**src/rtl/tdm_demux4_if.sv**
```systemverilog
// Handshake/bus bundle for the 2-slot TDM receiver.
// The master side is the beat source plus the pair consumer. The slave side is the demux.
interface tdm_demux4_if #(
    parameter int WIDTH = 4
);
    logic [WIDTH-1:0] din;
    logic             din_valid;
    logic             sync;
    logic [WIDTH-1:0] y0;
    logic [WIDTH-1:0] y1;
    logic             out_valid;
    logic             out_ready;
    logic             frame_err;
    logic             overflow;

    modport master (
        output din, din_valid, sync, out_ready,
        input  y0, y1, out_valid, frame_err, overflow
    );

    modport slave (
        input  din, din_valid, sync, out_ready,
        output y0, y1, out_valid, frame_err, overflow
    );
endinterface

```
**src/rtl/tdm_demux4.sv**
```systemverilog
// Receive side of a 2-slot TDM bus.
// The slot 0 beat (flagged by sync) is held until the slot 1 beat arrives.
// Each slot0/slot1 pair is presented on y0/y1 behind a valid/ready handshake.
// Framing faults and dropped pairs are reported as one-cycle registered pulses.
module tdm_demux4 #(
    parameter int WIDTH        = 4,
    parameter int IDLE_TIMEOUT = 15
) (
    input  logic           clk,
    input  logic           rst_n,
    tdm_demux4_if.slave    bus
);
    localparam int CW = $clog2(IDLE_TIMEOUT + 1);

    typedef enum logic {IDLE = 1'b0, S1 = 1'b1} state_e;

    state_e           state_q, state_d;
    logic [WIDTH-1:0] c0_q, c0_d;
    logic [CW-1:0]    cnt_q, cnt_d;
    logic [WIDTH-1:0] y0_q, y0_d, y1_q, y1_d;
    logic             ov_q, ov_d;
    logic             ferr_q, ferr_d;
    logic             ovf_q, ovf_d;

    // State, capture, output and pulse registers; reset drops any partial or pending pair.
    always_ff @(posedge clk or negedge rst_n) begin
        if (!rst_n) begin
            state_q <= IDLE;
            c0_q    <= '0;
            cnt_q   <= '0;
            y0_q    <= '0;
            y1_q    <= '0;
            ov_q    <= 1'b0;
            ferr_q  <= 1'b0;
            ovf_q   <= 1'b0;
        end else begin
            state_q <= state_d;
            c0_q    <= c0_d;
            cnt_q   <= cnt_d;
            y0_q    <= y0_d;
            y1_q    <= y1_d;
            ov_q    <= ov_d;
            ferr_q  <= ferr_d;
            ovf_q   <= ovf_d;
        end
    end

    // Next-state logic: frame assembly, idle timeout and output handshake.
    always_comb begin
        state_d = state_q;
        c0_d    = c0_q;
        cnt_d   = cnt_q;
        y0_d    = y0_q;
        y1_d    = y1_q;
        // A pair that is consumed this edge frees the output unless a new pair reloads it.
        ov_d    = ov_q & ~bus.out_ready;
        ferr_d  = 1'b0;
        ovf_d   = 1'b0;

        unique case (state_q)
            IDLE: begin
                if (bus.din_valid) begin
                    if (bus.sync) begin
                        c0_d    = bus.din;
                        cnt_d   = '0;
                        state_d = S1;
                    end else begin
                        ferr_d = 1'b1;  // slot 1 beat with no slot 0 held
                    end
                end
            end
            S1: begin
                if (bus.din_valid) begin
                    if (bus.sync) begin
                        // A new frame start restarts the frame on this beat.
                        ferr_d = 1'b1;
                        c0_d   = bus.din;
                        cnt_d  = '0;
                    end else begin
                        state_d = IDLE;
                        if (!ov_q || bus.out_ready) begin
                            y0_d = c0_q;
                            y1_d = bus.din;
                            ov_d = 1'b1;
                        end else begin
                            ovf_d = 1'b1;
                        end
                    end
                end else if (cnt_q == CW'(IDLE_TIMEOUT - 1)) begin
                    ferr_d  = 1'b1;
                    state_d = IDLE;
                end else begin
                    cnt_d = cnt_q + CW'(1);
                end
            end
            default: state_d = IDLE;
        endcase
    end

    assign bus.y0        = y0_q;
    assign bus.y1        = y1_q;
    assign bus.out_valid = ov_q;
    assign bus.frame_err = ferr_q;
    assign bus.overflow  = ovf_q;
endmodule

```
**src/flat_wrapper.sv**
```systemverilog
// flat-port wrapper written by rule: the top's interface ports become plain ports
module tdm_demux4_flat 
#(
    parameter int WIDTH        = 4,
    parameter int IDLE_TIMEOUT = 15
)
  (clk, rst_n, bus_din, bus_din_valid, bus_sync, bus_out_ready, bus_y0, bus_y1, bus_out_valid, bus_frame_err, bus_overflow);
  tdm_demux4_if #(.WIDTH(WIDTH)) bus_i ();
  input  logic clk;
  input  logic rst_n;
  input wire logic [$bits(bus_i.din)-1:0] bus_din;
  input wire logic [$bits(bus_i.din_valid)-1:0] bus_din_valid;
  input wire logic [$bits(bus_i.sync)-1:0] bus_sync;
  input wire logic [$bits(bus_i.out_ready)-1:0] bus_out_ready;
  output wire logic [$bits(bus_i.y0)-1:0] bus_y0;
  output wire logic [$bits(bus_i.y1)-1:0] bus_y1;
  output wire logic [$bits(bus_i.out_valid)-1:0] bus_out_valid;
  output wire logic [$bits(bus_i.frame_err)-1:0] bus_frame_err;
  output wire logic [$bits(bus_i.overflow)-1:0] bus_overflow;
  assign bus_i.din = bus_din;
  assign bus_i.din_valid = bus_din_valid;
  assign bus_i.sync = bus_sync;
  assign bus_i.out_ready = bus_out_ready;
  assign bus_y0 = bus_i.y0;
  assign bus_y1 = bus_i.y1;
  assign bus_out_valid = bus_i.out_valid;
  assign bus_frame_err = bus_i.frame_err;
  assign bus_overflow = bus_i.overflow;
  tdm_demux4 #(.WIDTH(WIDTH), .IDLE_TIMEOUT(IDLE_TIMEOUT)) u_core (.clk(clk), .rst_n(rst_n), .bus(bus_i));
endmodule
```
**config.mk**
```make
export PLATFORM = asap7
export DESIGN_NAME = tdm_demux4_flat
export DESIGN_NICKNAME = d
export VERILOG_FILES = /design/src/rtl/tdm_demux4_if.sv /design/src/rtl/tdm_demux4.sv /design/src/flat_wrapper.sv
export SDC_FILE = /design/constraint.sdc
export NUM_CORES = 1
export LEC_CHECK = 0
export ABC_AREA = 1
export BUFFER_PORTS_ARGS = -buffer_cell BUFx4_ASAP7_75t_R
export CORE_MARGIN = 1
export CORE_UTILIZATION = 30
export CORNER = TC
export DETAILED_ROUTE_END_ITERATION = 7
export PLACE_DENSITY = 0.62
export SLEW_MARGIN = 20
export SYNTH_ARGS = -nofsm -noshare
export SYNTH_HDL_FRONTEND = slang
export SYNTH_SLANG_ARGS = --single-unit
```
**constraint.sdc**
```tcl
# times in ps, capacitances in fF
create_clock -name clk -period 280 [get_ports clk]
set_input_delay 28 -clock clk [delete_from_list [all_inputs] [get_ports clk]]
set_output_delay 28 -clock clk [all_outputs]
set_load 1 [all_outputs]
```
**asap7_excerpts/config.mk**
```make
# Excerpt of asap7/config.mk
# A value set with ?= is a default, which the design's own settings replace.
export DONT_USE_CELLS          = *x1p*_ASAP7* *xp*_ASAP7*
export DONT_USE_CELLS          += SDF* ICG*
export MIN_ROUTING_LAYER       ?= M2
export MIN_CLK_ROUTING_LAYER   ?= M4
export MAX_ROUTING_LAYER       ?= M7
```
**asap7_excerpts/tech.lef**
```lef
# Excerpt of asap7/lef/asap7_tech_1x_201209.lef
LAYER M1
  TYPE ROUTING ;
  DIRECTION VERTICAL ;
  PITCH 0.036 ;
  WIDTH 0.018 ;
END M1
LAYER M2
  TYPE ROUTING ;
  DIRECTION HORIZONTAL ;
  WIDTH 0.018 ;
  PITCH 0.045 0.036 ;
END M2
LAYER M3
  TYPE ROUTING ;
  DIRECTION VERTICAL ;
  PITCH 0.036 ;
  WIDTH 0.018 ;
END M3
LAYER M4
  TYPE ROUTING ;
  DIRECTION HORIZONTAL ;
  PITCH 0.048 ;
  WIDTH 0.024 ;
END M4
LAYER M5
  TYPE ROUTING ;
  DIRECTION VERTICAL ;
  PITCH 0.048 ;
  WIDTH 0.024 ;
END M5
LAYER M6
  TYPE ROUTING ;
  DIRECTION HORIZONTAL ;
  PITCH 0.064 ;
  WIDTH 0.032 ;
END M6
LAYER M7
  TYPE ROUTING ;
  DIRECTION VERTICAL ;
  PITCH 0.064 ;
  WIDTH 0.032 ;
  TYPE ROUTING ;
  DIRECTION VERTICAL ;
END M7
# Excerpt of asap7/lef/asap7sc7p5t_28_R_1x_220121a.lef
SITE asap7sc7p5t
  CLASS CORE ;
  SIZE 0.054 BY 0.270 ;
END asap7sc7p5t
```
**asap7_excerpts/setRC.tcl**
```tcl
# Excerpt of asap7/setRC.tcl
# kohm/um and fF/um, for estimates until the routed wires are extracted.
set_layer_rc -layer M2 -resistance 4.62311E-02 -capacitance 1.84542E-01
set_layer_rc -layer M3 -resistance 3.63251E-02 -capacitance 1.53955E-01
set_layer_rc -layer M4 -resistance 2.03083E-02 -capacitance 1.89434E-01
set_layer_rc -layer M5 -resistance 1.93005E-02 -capacitance 1.71593E-01
set_layer_rc -layer M6 -resistance 1.18619E-02 -capacitance 1.76146E-01
set_layer_rc -layer M7 -resistance 1.25311E-02 -capacitance 1.47030E-01
set_wire_rc -signal -resistance 3.23151E-02 -capacitance 1.73323E-01
set_wire_rc -clock -resistance 5.13971E-02 -capacitance 1.44549E-01
```
**asap7_excerpts/cells.lib**
```liberty
/* Excerpt of the cell library that the flow read, with its values unchanged. It holds, for a
   selection of cell families, the type with the most total area after synthesis. Some cells of the
   worst setup path after layout are included. Delay tables are given for some arcs of that path,
   cut to the rows and columns near its slews and loads. The other tables are samples, cut to their
   first index points. All files have the units and conditions of the first. Everything else is left
   out. */
/* asap7/lib/NLDM/asap7sc7p5t_OA_RVT_TT_nldm_211120.lib.gz */
library (asap7sc7p5t_OA_RVT_TT_nldm_211120) {
  delay_model : table_lookup;
  capacitive_load_unit (1,ff);
  leakage_power_unit : "1pW";
  time_unit : "1ps";
  voltage_unit : "1V";
  nom_temperature : 25;
  nom_voltage : 0.7;
  operating_conditions (PVT_0P7V_25C) {
    process : 1;
    temperature : 25;
    voltage : 0.7;
  }
  power_lut_template (power_template_7x7_x1) {
    variable_1 : input_transition_time;
    variable_2 : total_output_net_capacitance;
  }
  cell (OAI21x1_ASAP7_75t_R) {
    area : 0.11664;
    leakage_power () {
      value : 140.085;
    }
    pin (Y) {
      direction : output;
      function : "(!A1 * !A2) + (!B)";
      internal_power () {
        related_pin : "B";
        when : "(!A1 * A2)";
        rise_power (power_template_7x7_x1) {
          index_1 ("5, 10, 20");
          index_2 ("0.72, 1.44, 2.88");
          values ( \
            "0.340016, 0.343668, 0.349536", \
            "0.330112, 0.336726, 0.33913", \
            "0.325808, 0.327741, 0.335366" \
          );
        }
      }
    }
    pin (A1) {
      direction : input;
      capacitance : 1.1124;
    }
    pin (A2) {
      direction : input;
      capacitance : 0.952497;
    }
    pin (B) {
      direction : input;
      capacitance : 1.25069;
    }
  }
}
/* asap7/lib/NLDM/asap7sc7p5t_SEQ_RVT_TT_nldm_220123.lib */
library (asap7sc7p5t_SEQ_RVT_TT_nldm_220123) {
  lu_table_template (delay_template_7x7) {
    variable_1 : input_net_transition;
    variable_2 : total_output_net_capacitance;
  }
  power_lut_template (passive_power_template_7x1) {
    variable_1 : input_transition_time;
  }
  cell (DFFASRHQNx1_ASAP7_75t_R) {
    area : 0.37908;
    leakage_power () {
      value : 288.555;
    }
    pin (QN) {
      direction : output;
      function : "IQN";
      timing () {
        related_pin : "CLK";
        timing_sense : non_unate;
        timing_type : rising_edge;
        cell_fall (delay_template_7x7) {
          index_1 ("10, 20, 40");
          index_2 ("5.76, 11.52, 23.04");
          values ( \
            "82.3745, 103.994, 142.767", \
            "85.7377, 107.359, 146.133", \
            "91.4094, 113.046, 151.79" \
          );
        }
      }
    }
    pin (CLK) {
      direction : input;
      capacitance : 0.462899;
      internal_power () {
        when : "(!D * !RESETN * !SETN * !QN)";
        rise_power (passive_power_template_7x1) {
          index_1 ("5, 10, 20");
          values ( \
            "0.267014, 0.264108, 0.259228" \
          );
        }
      }
    }
    pin (D) {
      direction : input;
      capacitance : 0.561679;
    }
    pin (RESETN) {
      direction : input;
      capacitance : 0.73979;
    }
    pin (SETN) {
      direction : input;
      capacitance : 1.07945;
    }
    ff (IQN,IQNN) {
      clear : "!SETN";
      clocked_on : "CLK";
      next_state : "!D";
      preset : "!RESETN";
    }
  }
}
/* asap7/lib/NLDM/asap7sc7p5t_SIMPLE_RVT_TT_nldm_211120.lib.gz */
library (asap7sc7p5t_SIMPLE_RVT_TT_nldm_211120) {
  lu_table_template (delay_template_7x7_x1) {
    variable_1 : input_net_transition;
    variable_2 : total_output_net_capacitance;
  }
  cell (AND2x4_ASAP7_75t_R) {
    area : 0.1458;
    pin (Y) {
      direction : output;
      function : "(A * B)";
      timing () {
        related_pin : "B";
        timing_sense : positive_unate;
        timing_type : combinational;
        cell_rise (delay_template_7x7_x1) {
          index_1 ("20, 40");
          index_2 ("2.88, 5.76, 11.52");
          values ( \
            "23.3771, 26.9482, 33.2286", \
            "28.2726, 31.9331, 38.3142" \
          );
        }
      }
    }
    pin (A) {
      direction : input;
      capacitance : 1.02282;
    }
    pin (B) {
      direction : input;
      capacitance : 0.986417;
    }
  }
  cell (NAND2x1_ASAP7_75t_R) {
    area : 0.08748;
    leakage_power () {
      value : 91.2355;
    }
    pin (Y) {
      direction : output;
      function : "(!A) + (!B)";
      timing () {
        related_pin : "B";
        timing_sense : negative_unate;
        timing_type : combinational;
        cell_rise (delay_template_7x7_x1) {
          index_1 ("10, 20");
          index_2 ("0.72, 1.44");
          values ( \
            "10.162, 13.1686", \
            "13.3084, 16.7799" \
          );
        }
      }
    }
    pin (A) {
      direction : input;
      capacitance : 0.990183;
    }
    pin (B) {
      direction : input;
      capacitance : 0.990331;
    }
  }
  cell (NOR2x1_ASAP7_75t_R) {
    area : 0.08748;
    leakage_power () {
      value : 82.0628;
    }
    pin (Y) {
      direction : output;
      function : "(!A * !B)";
    }
    pin (A) {
      direction : input;
      capacitance : 1.00136;
    }
    pin (B) {
      direction : input;
      capacitance : 1.01718;
    }
  }
  cell (NOR2x2_ASAP7_75t_R) {
    area : 0.1458;
    pin (Y) {
      direction : output;
      function : "(!A * !B)";
      timing () {
        related_pin : "A";
        timing_sense : negative_unate;
        timing_type : combinational;
        cell_rise (delay_template_7x7_x1) {
          index_1 ("5, 10, 20, 40");
          index_2 ("2.88, 5.76, 11.52");
          values ( \
            "12.3153, 18.0024, 29.2776", \
            "13.8412, 19.5567, 30.8409", \
            "16.5588, 22.3175, 33.6461", \
            "20.3832, 27.1956, 38.9716" \
          );
        }
      }
    }
    pin (A) {
      direction : input;
      capacitance : 1.93079;
    }
    pin (B) {
      direction : input;
      capacitance : 2.05083;
    }
  }
}
```
-- After elaboration in Yosys (flattened, before gate mapping)
Cells that the tools add are included.
- output and inout bits: 11
- bits of input ports: 9
- register bits: 20
- logic and storage cells: 46
- bitwise operators: 4
- reduce and logical (&&, ||, !) cells: 5
- add/sub/neg operators: 1
- equality and inequality tests: 3
- muxes and demuxes: 25
- operators with widths (cell ; count):
    $mux W4 ; 6
    $mux W1 ; 16
    $pmux W4 S2 ; 1
    $add A4 B1 Y4 const B ; 1
    $eq A4 B4 Y1 const B ; 1
    $pmux W1 S2 ; 2
    $reduce_and A2 Y1 ; 2
    $reduce_and A4 Y1 ; 1
    $ne A3 B3 Y1 const B ; 1
    $not A1 Y1 ; 3
    $ne A2 B2 Y1 const B ; 1
    $and A1 B1 Y1 ; 1
    $logic_not A1 Y1 ; 1
    $logic_or A1 B1 Y1 ; 1

-- Longest topological paths before layout
- depth in word-level cells: 6
- mapped depth: 6
- gate-level depth less buffers: 6

-- Least setup slack after synthesis
OpenSTA, ideal clock, no wires.
- path kind: reg2reg
- from: reg u_core.state_q
- to: reg u_core.cnt_q[0]
- data required time: 257.2 ps
- arrival: 172.0 ps
- slack: 85.2 ps
- clock period less this slack: 194.8 ps
- cell stages (with the launch flop): 7
- cells stage by stage: DFFASRHQNx1 > BUFx4f > INVx2 > OAI21x1 > NAND2x1 > NAND2x1 > NAND2x1
- word-level cells in the longest chain between the ends: 3
- elaborated cells between the ends (all ways): 5
- classes of those cells: eq/ne: 2; mux: 1; bitwise: 1; reduce/logical: 1
- ends and longest elaborated chain (element ; RTL line ; source):
    start: declaration ; tdm_demux4.sv:17 ; state_e state_q, state_d;
    start signal: assignment ; tdm_demux4.sv:37 ; state_q <= state_d;
    $not A1 Y1 ; tdm_demux4.sv:60 ; unique case (state_q)
    $ne A2 B2 Y1 (no source line) ; -- ;
    $reduce_and A2 Y1 (no source line) ; -- ;
    end signal: assignment ; tdm_demux4.sv:39 ; cnt_q <= cnt_d;
    end: declaration ; tdm_demux4.sv:19 ; logic [CW-1:0] cnt_q, cnt_d;
Several ways; a longest one is shown, not always the timed one.
A chain may end at the register's enable or synchronous reset.

-- Worst setup path after layout
- from: reg u_core.state_q
- to: reg u_core.y1_q[2], in the netlist u_core.bus.y1[2]
- word-level cells in the longest chain between the ends: 1
- ends and longest elaborated chain (element ; RTL line ; source):
    $reduce_and A4 Y1 (no source line) ; -- ;
    end signal: assignment ; tdm_demux4.sv:41 ; y1_q <= y1_d;
    end: declaration ; tdm_demux4.sv:20 ; logic [WIDTH-1:0] y0_q, y0_d, y1_q, y1_d;
Every way passes these cells.

-- Use of the excerpt's cells after synthesis
- instances and area (library cell ; count ; area (um^2)):
    DFFASRHQNx1 ; 20 ; 7.582
    OAI21x1 ; 12 ; 1.400
    NAND2x1 ; 12 ; 1.050
    NOR2x1 ; 12 ; 1.050
    AND2x4 ; 1 ; 0.146
    NOR2x2 ; 1 ; 0.146
    types not in the excerpt (14) ; 51 ; 4.141
    all cells ; 109 ; 15.513

-- Slew, load and delay along the final worst setup path
Loads are pin plus wire capacitance. Wire resistance can move a delay away from a plain table lookup.
- path kind: reg2reg
- launch clock arrival: 45.4 ps
- arcs (library cell ; timing arc ; transitions ; wire delay to the input (ps) ; input slew (ps) ; output load (fF) ; cell delay (ps)):
    DFFASRHQNx1 ; CLK->QN ; rise->fall ; 0.0 ; 32.3 ; 6.04 ; 90.0
    BUFx3 ; A->Y ; fall->fall ; 0.2 ; 59.8 ; 5.10 ; 37.8
    NOR2x2 ; A->Y ; fall->rise ; 0.4 ; 18.2 ; 6.06 ; 22.3
    AND2x4 ; B->Y ; rise->rise ; 0.4 ; 34.7 ; 8.49 ; 33.1
    NAND2x1 ; B->Y ; rise->fall ; 1.1 ; 25.8 ; 1.06 ; 12.5
    NAND2x1 ; B->Y ; fall->rise ; 0.1 ; 14.1 ; 0.78 ; 11.7
- arrival: 255.1 ps
- data required time: 309.5 ps
- slack: 54.4 ps

==> run metrics <==
power after layout=212 uW; DP Cell Count=197; M4 Wirelength=13 microns; Seq/Total Area, Yosys=48.9%; most frequent cells in the layout=DFFASRHQNx1 (20), TIEHIx1 (20), BUFx4 (19); Mapped Area=15.5 sq um; slowest stage cell, crit path=DFFASRHQNx1; clock buffer depth=2; CORE AREA=50.0 sq um; power per cell area=10600 nW/um^2; Max VDD drop=1680 uV; detailed-route DRC error count=0; FP Rows=26; largest net degree at the start of global routing=21; Die ar.=84.5 sq um; Yosys cell types=20; synthesis-to-layout area growth=29.5%; Worst Path Class, Setup=reg -> reg; DR iter-0 viols=2; CTS tree=built; final WL=254 microns; Syn. warnings=1; n_diodes=0; Max Cap Viol=0; synthesized area per cell=0.142 sq um; num ports=20; gpl congestion=0.480; CP Max Fanout=8; Worst path max stage delay=90 ps; Compound-Gate Fraction of Synth Area=20.9%; Cell Chain, Critical Path=BUFx3 -> NOR2x2 -> AND2x4 -> NAND2x1 -> NAND2x1; leakage=0.0124 uW; M3 routed WL=124 microns; WP data required=309 ps; simple-gate share of the synthesized area=22.3%; DR pass1 iterations=2; FMAX=4430 MHz; DRT antenna net count=0; Vias/cell=5.05; class of the worst hold path=in -> reg; most used cell, CP=NAND2x1; CTS buffer count=3; later-pin clock latency in the skew report=46 ps; share of cells above drive strength 1=25.8%; synthesized-area fraction occupied by adder cells=0%; Slew Limit Headroom=72.5%; Setup Viol. Count Final=0; M2 wire length=100 microns; largest family of logic cells by synthesized area=simple AND/OR/NAND/NOR gates; status=finished clean; critical path's top delay family=flip-flops; Slew Limit Fails=0; GRT Util Overall=4.02%; skew final=3.76 ps; setup_tns=0 ps; Final Hold Fails=0; Post-CTS Resized=0; fin crit share=80.6%; Synth Instances=109; wire per inst=1.25 microns; Port-buffer cells=19; post-synthesis xor/xnor area fraction=0%; # clock sinks=20; die width=9.19 microns; clk slew on worst S/H paths=33 ps; Initial Util=31.0%; Post-layout nets=161; Layout Cells excl Fill=203; Fillers=251; startpoint class of the critical path=flop; Overflow after GRT=0; Synth Register Bits=20; crit end category=flop; first-pass GRT wire length=453 microns; post-route minimum period=226 ps; dpl hpwl=210 microns; clk root buf=BUFx2; detailed-route via count=1025; Worst Path Arrival=255 ps; via count of the first global-routing pass=1030; die height=9.19 microns; RSZ-0062 raised after global routing=false; Slew @ Worst Pin=88.0 ps; CTS H-tree depth=1; Buf+Inv Stages, Crit Path=1
[cells by family after synthesis]
logic type             Yosys count
and+or+nand+nor                 36
AOI/OAI and AO/OA               30
buffers and inverters           22
DFF                             20
other                            1
[cell usage after synthesis, drive strengths merged]
| cell | number | area (sq um) |
|---|---|---|
| BUF | 3 | 0.335 |
| INV | 19 | 0.860 |
| DFFASRHQN | 20 | 7.58 |
| AND2 | 5 | 0.496 |
| TIEHI | 1 | 0.0437 |
| NOR2 | 13 | 1.20 |
| OA21 | 3 | 0.306 |
| NAND2 | 13 | 1.20 |
| NAND3 | 1 | 0.160 |
| OAI21 | 12 | 1.40 |
| OR4 | 4 | 0.408 |
| AOI21 | 7 | 0.816 |
| AO21 | 8 | 0.714 |
[path summary, 6_finish.rpt]
check | depth (start not counted) | to | startpoint | slack (ps)
min in group asynchronous | 3 | u_core.bus.y0[0] | rst_n | 24
max in group asynchronous | 3 | u_core.cnt_q[3] | rst_n | 232
max reg2reg | 5 | u_core.bus.y1[2] | u_core.state_q | 54
min | 3 | u_core.bus.y1[1] | bus_din[1] | 4
max | 5 | u_core.bus.y1[2] | u_core.state_q | 54
min reg2reg | 1 | u_core.bus.y0[2] | u_core.bus.y0[2] | 56
[power by group]
part | total (uW) | switching [uW] | internal, uW
logic | 67.0 | 32.3 | 34.7
registers | 97.2 | 13.3 | 83.9
clock network | 47.9 | 24.8 | 23.0
[registers in the layout, indices dropped and copies added (netlist names)]
name	flops
u_core.state_q	1
u_core.bus.overflow	1
u_core.bus.y0	4
u_core.bus.out_valid	1
u_core.bus.y1	4
u_core.bus.frame_err	1
u_core.c0_q	4
u_core.cnt_q	4
[stage by stage]
stage          setup WS (ps)  util (%)  cell area, sq um  hold WS [ps]
2_1_floorplan           85.2         -              16.3          6.84
3_3_place_gp            62.6      39.1              19.6          38.2
3_5_place_dp            57.3      39.1              19.6          38.6
4_1_cts                 54.5      40.2              20.1          2.74
5_1_grt                 49.1      40.2              20.1         0.586
6_report                54.4      40.2              20.1          4.23
[cell type report]
type	count	area [sq um]	share of cell area (%)
clock buffer	4	0.394	1.96
tap	52	1.52	7.55
tie	20	0.875	4.35
multi-input combinational	66	6.69	33.3
timing repair buffer	22	2.17	10.8
sequential	20	7.58	37.7
inverter	19	0.860	4.28
[worst min-delay path, delay by kind of cell]
family / cells / cell delay, ps
simple gates: 2 / 20
buf+inv: 1 / 23
[layer usage]
| metal | vias to the layer above | share of wire [%] | GRT usage, % |
|---|---|---|---|
| M1 | 406 | - | - |
| M2 | 563 | 39 | 8.79 |
| M3 | 41 | 49 | 7.65 |
| M4 | 15 | 5.1 | 0.910 |
| M5 | 0 | 6.3 | 2.35 |
| M6 | 0 | 0 | 0 |
| M7 | - | 0 | 0 |
[repair_timing]
item / in CTS / in global routing
setup buffers: 0 / 0
hold buffers: 2 / 0
hold endpoints to repair: 20 / 0
(Power assumes the default switching activity.)
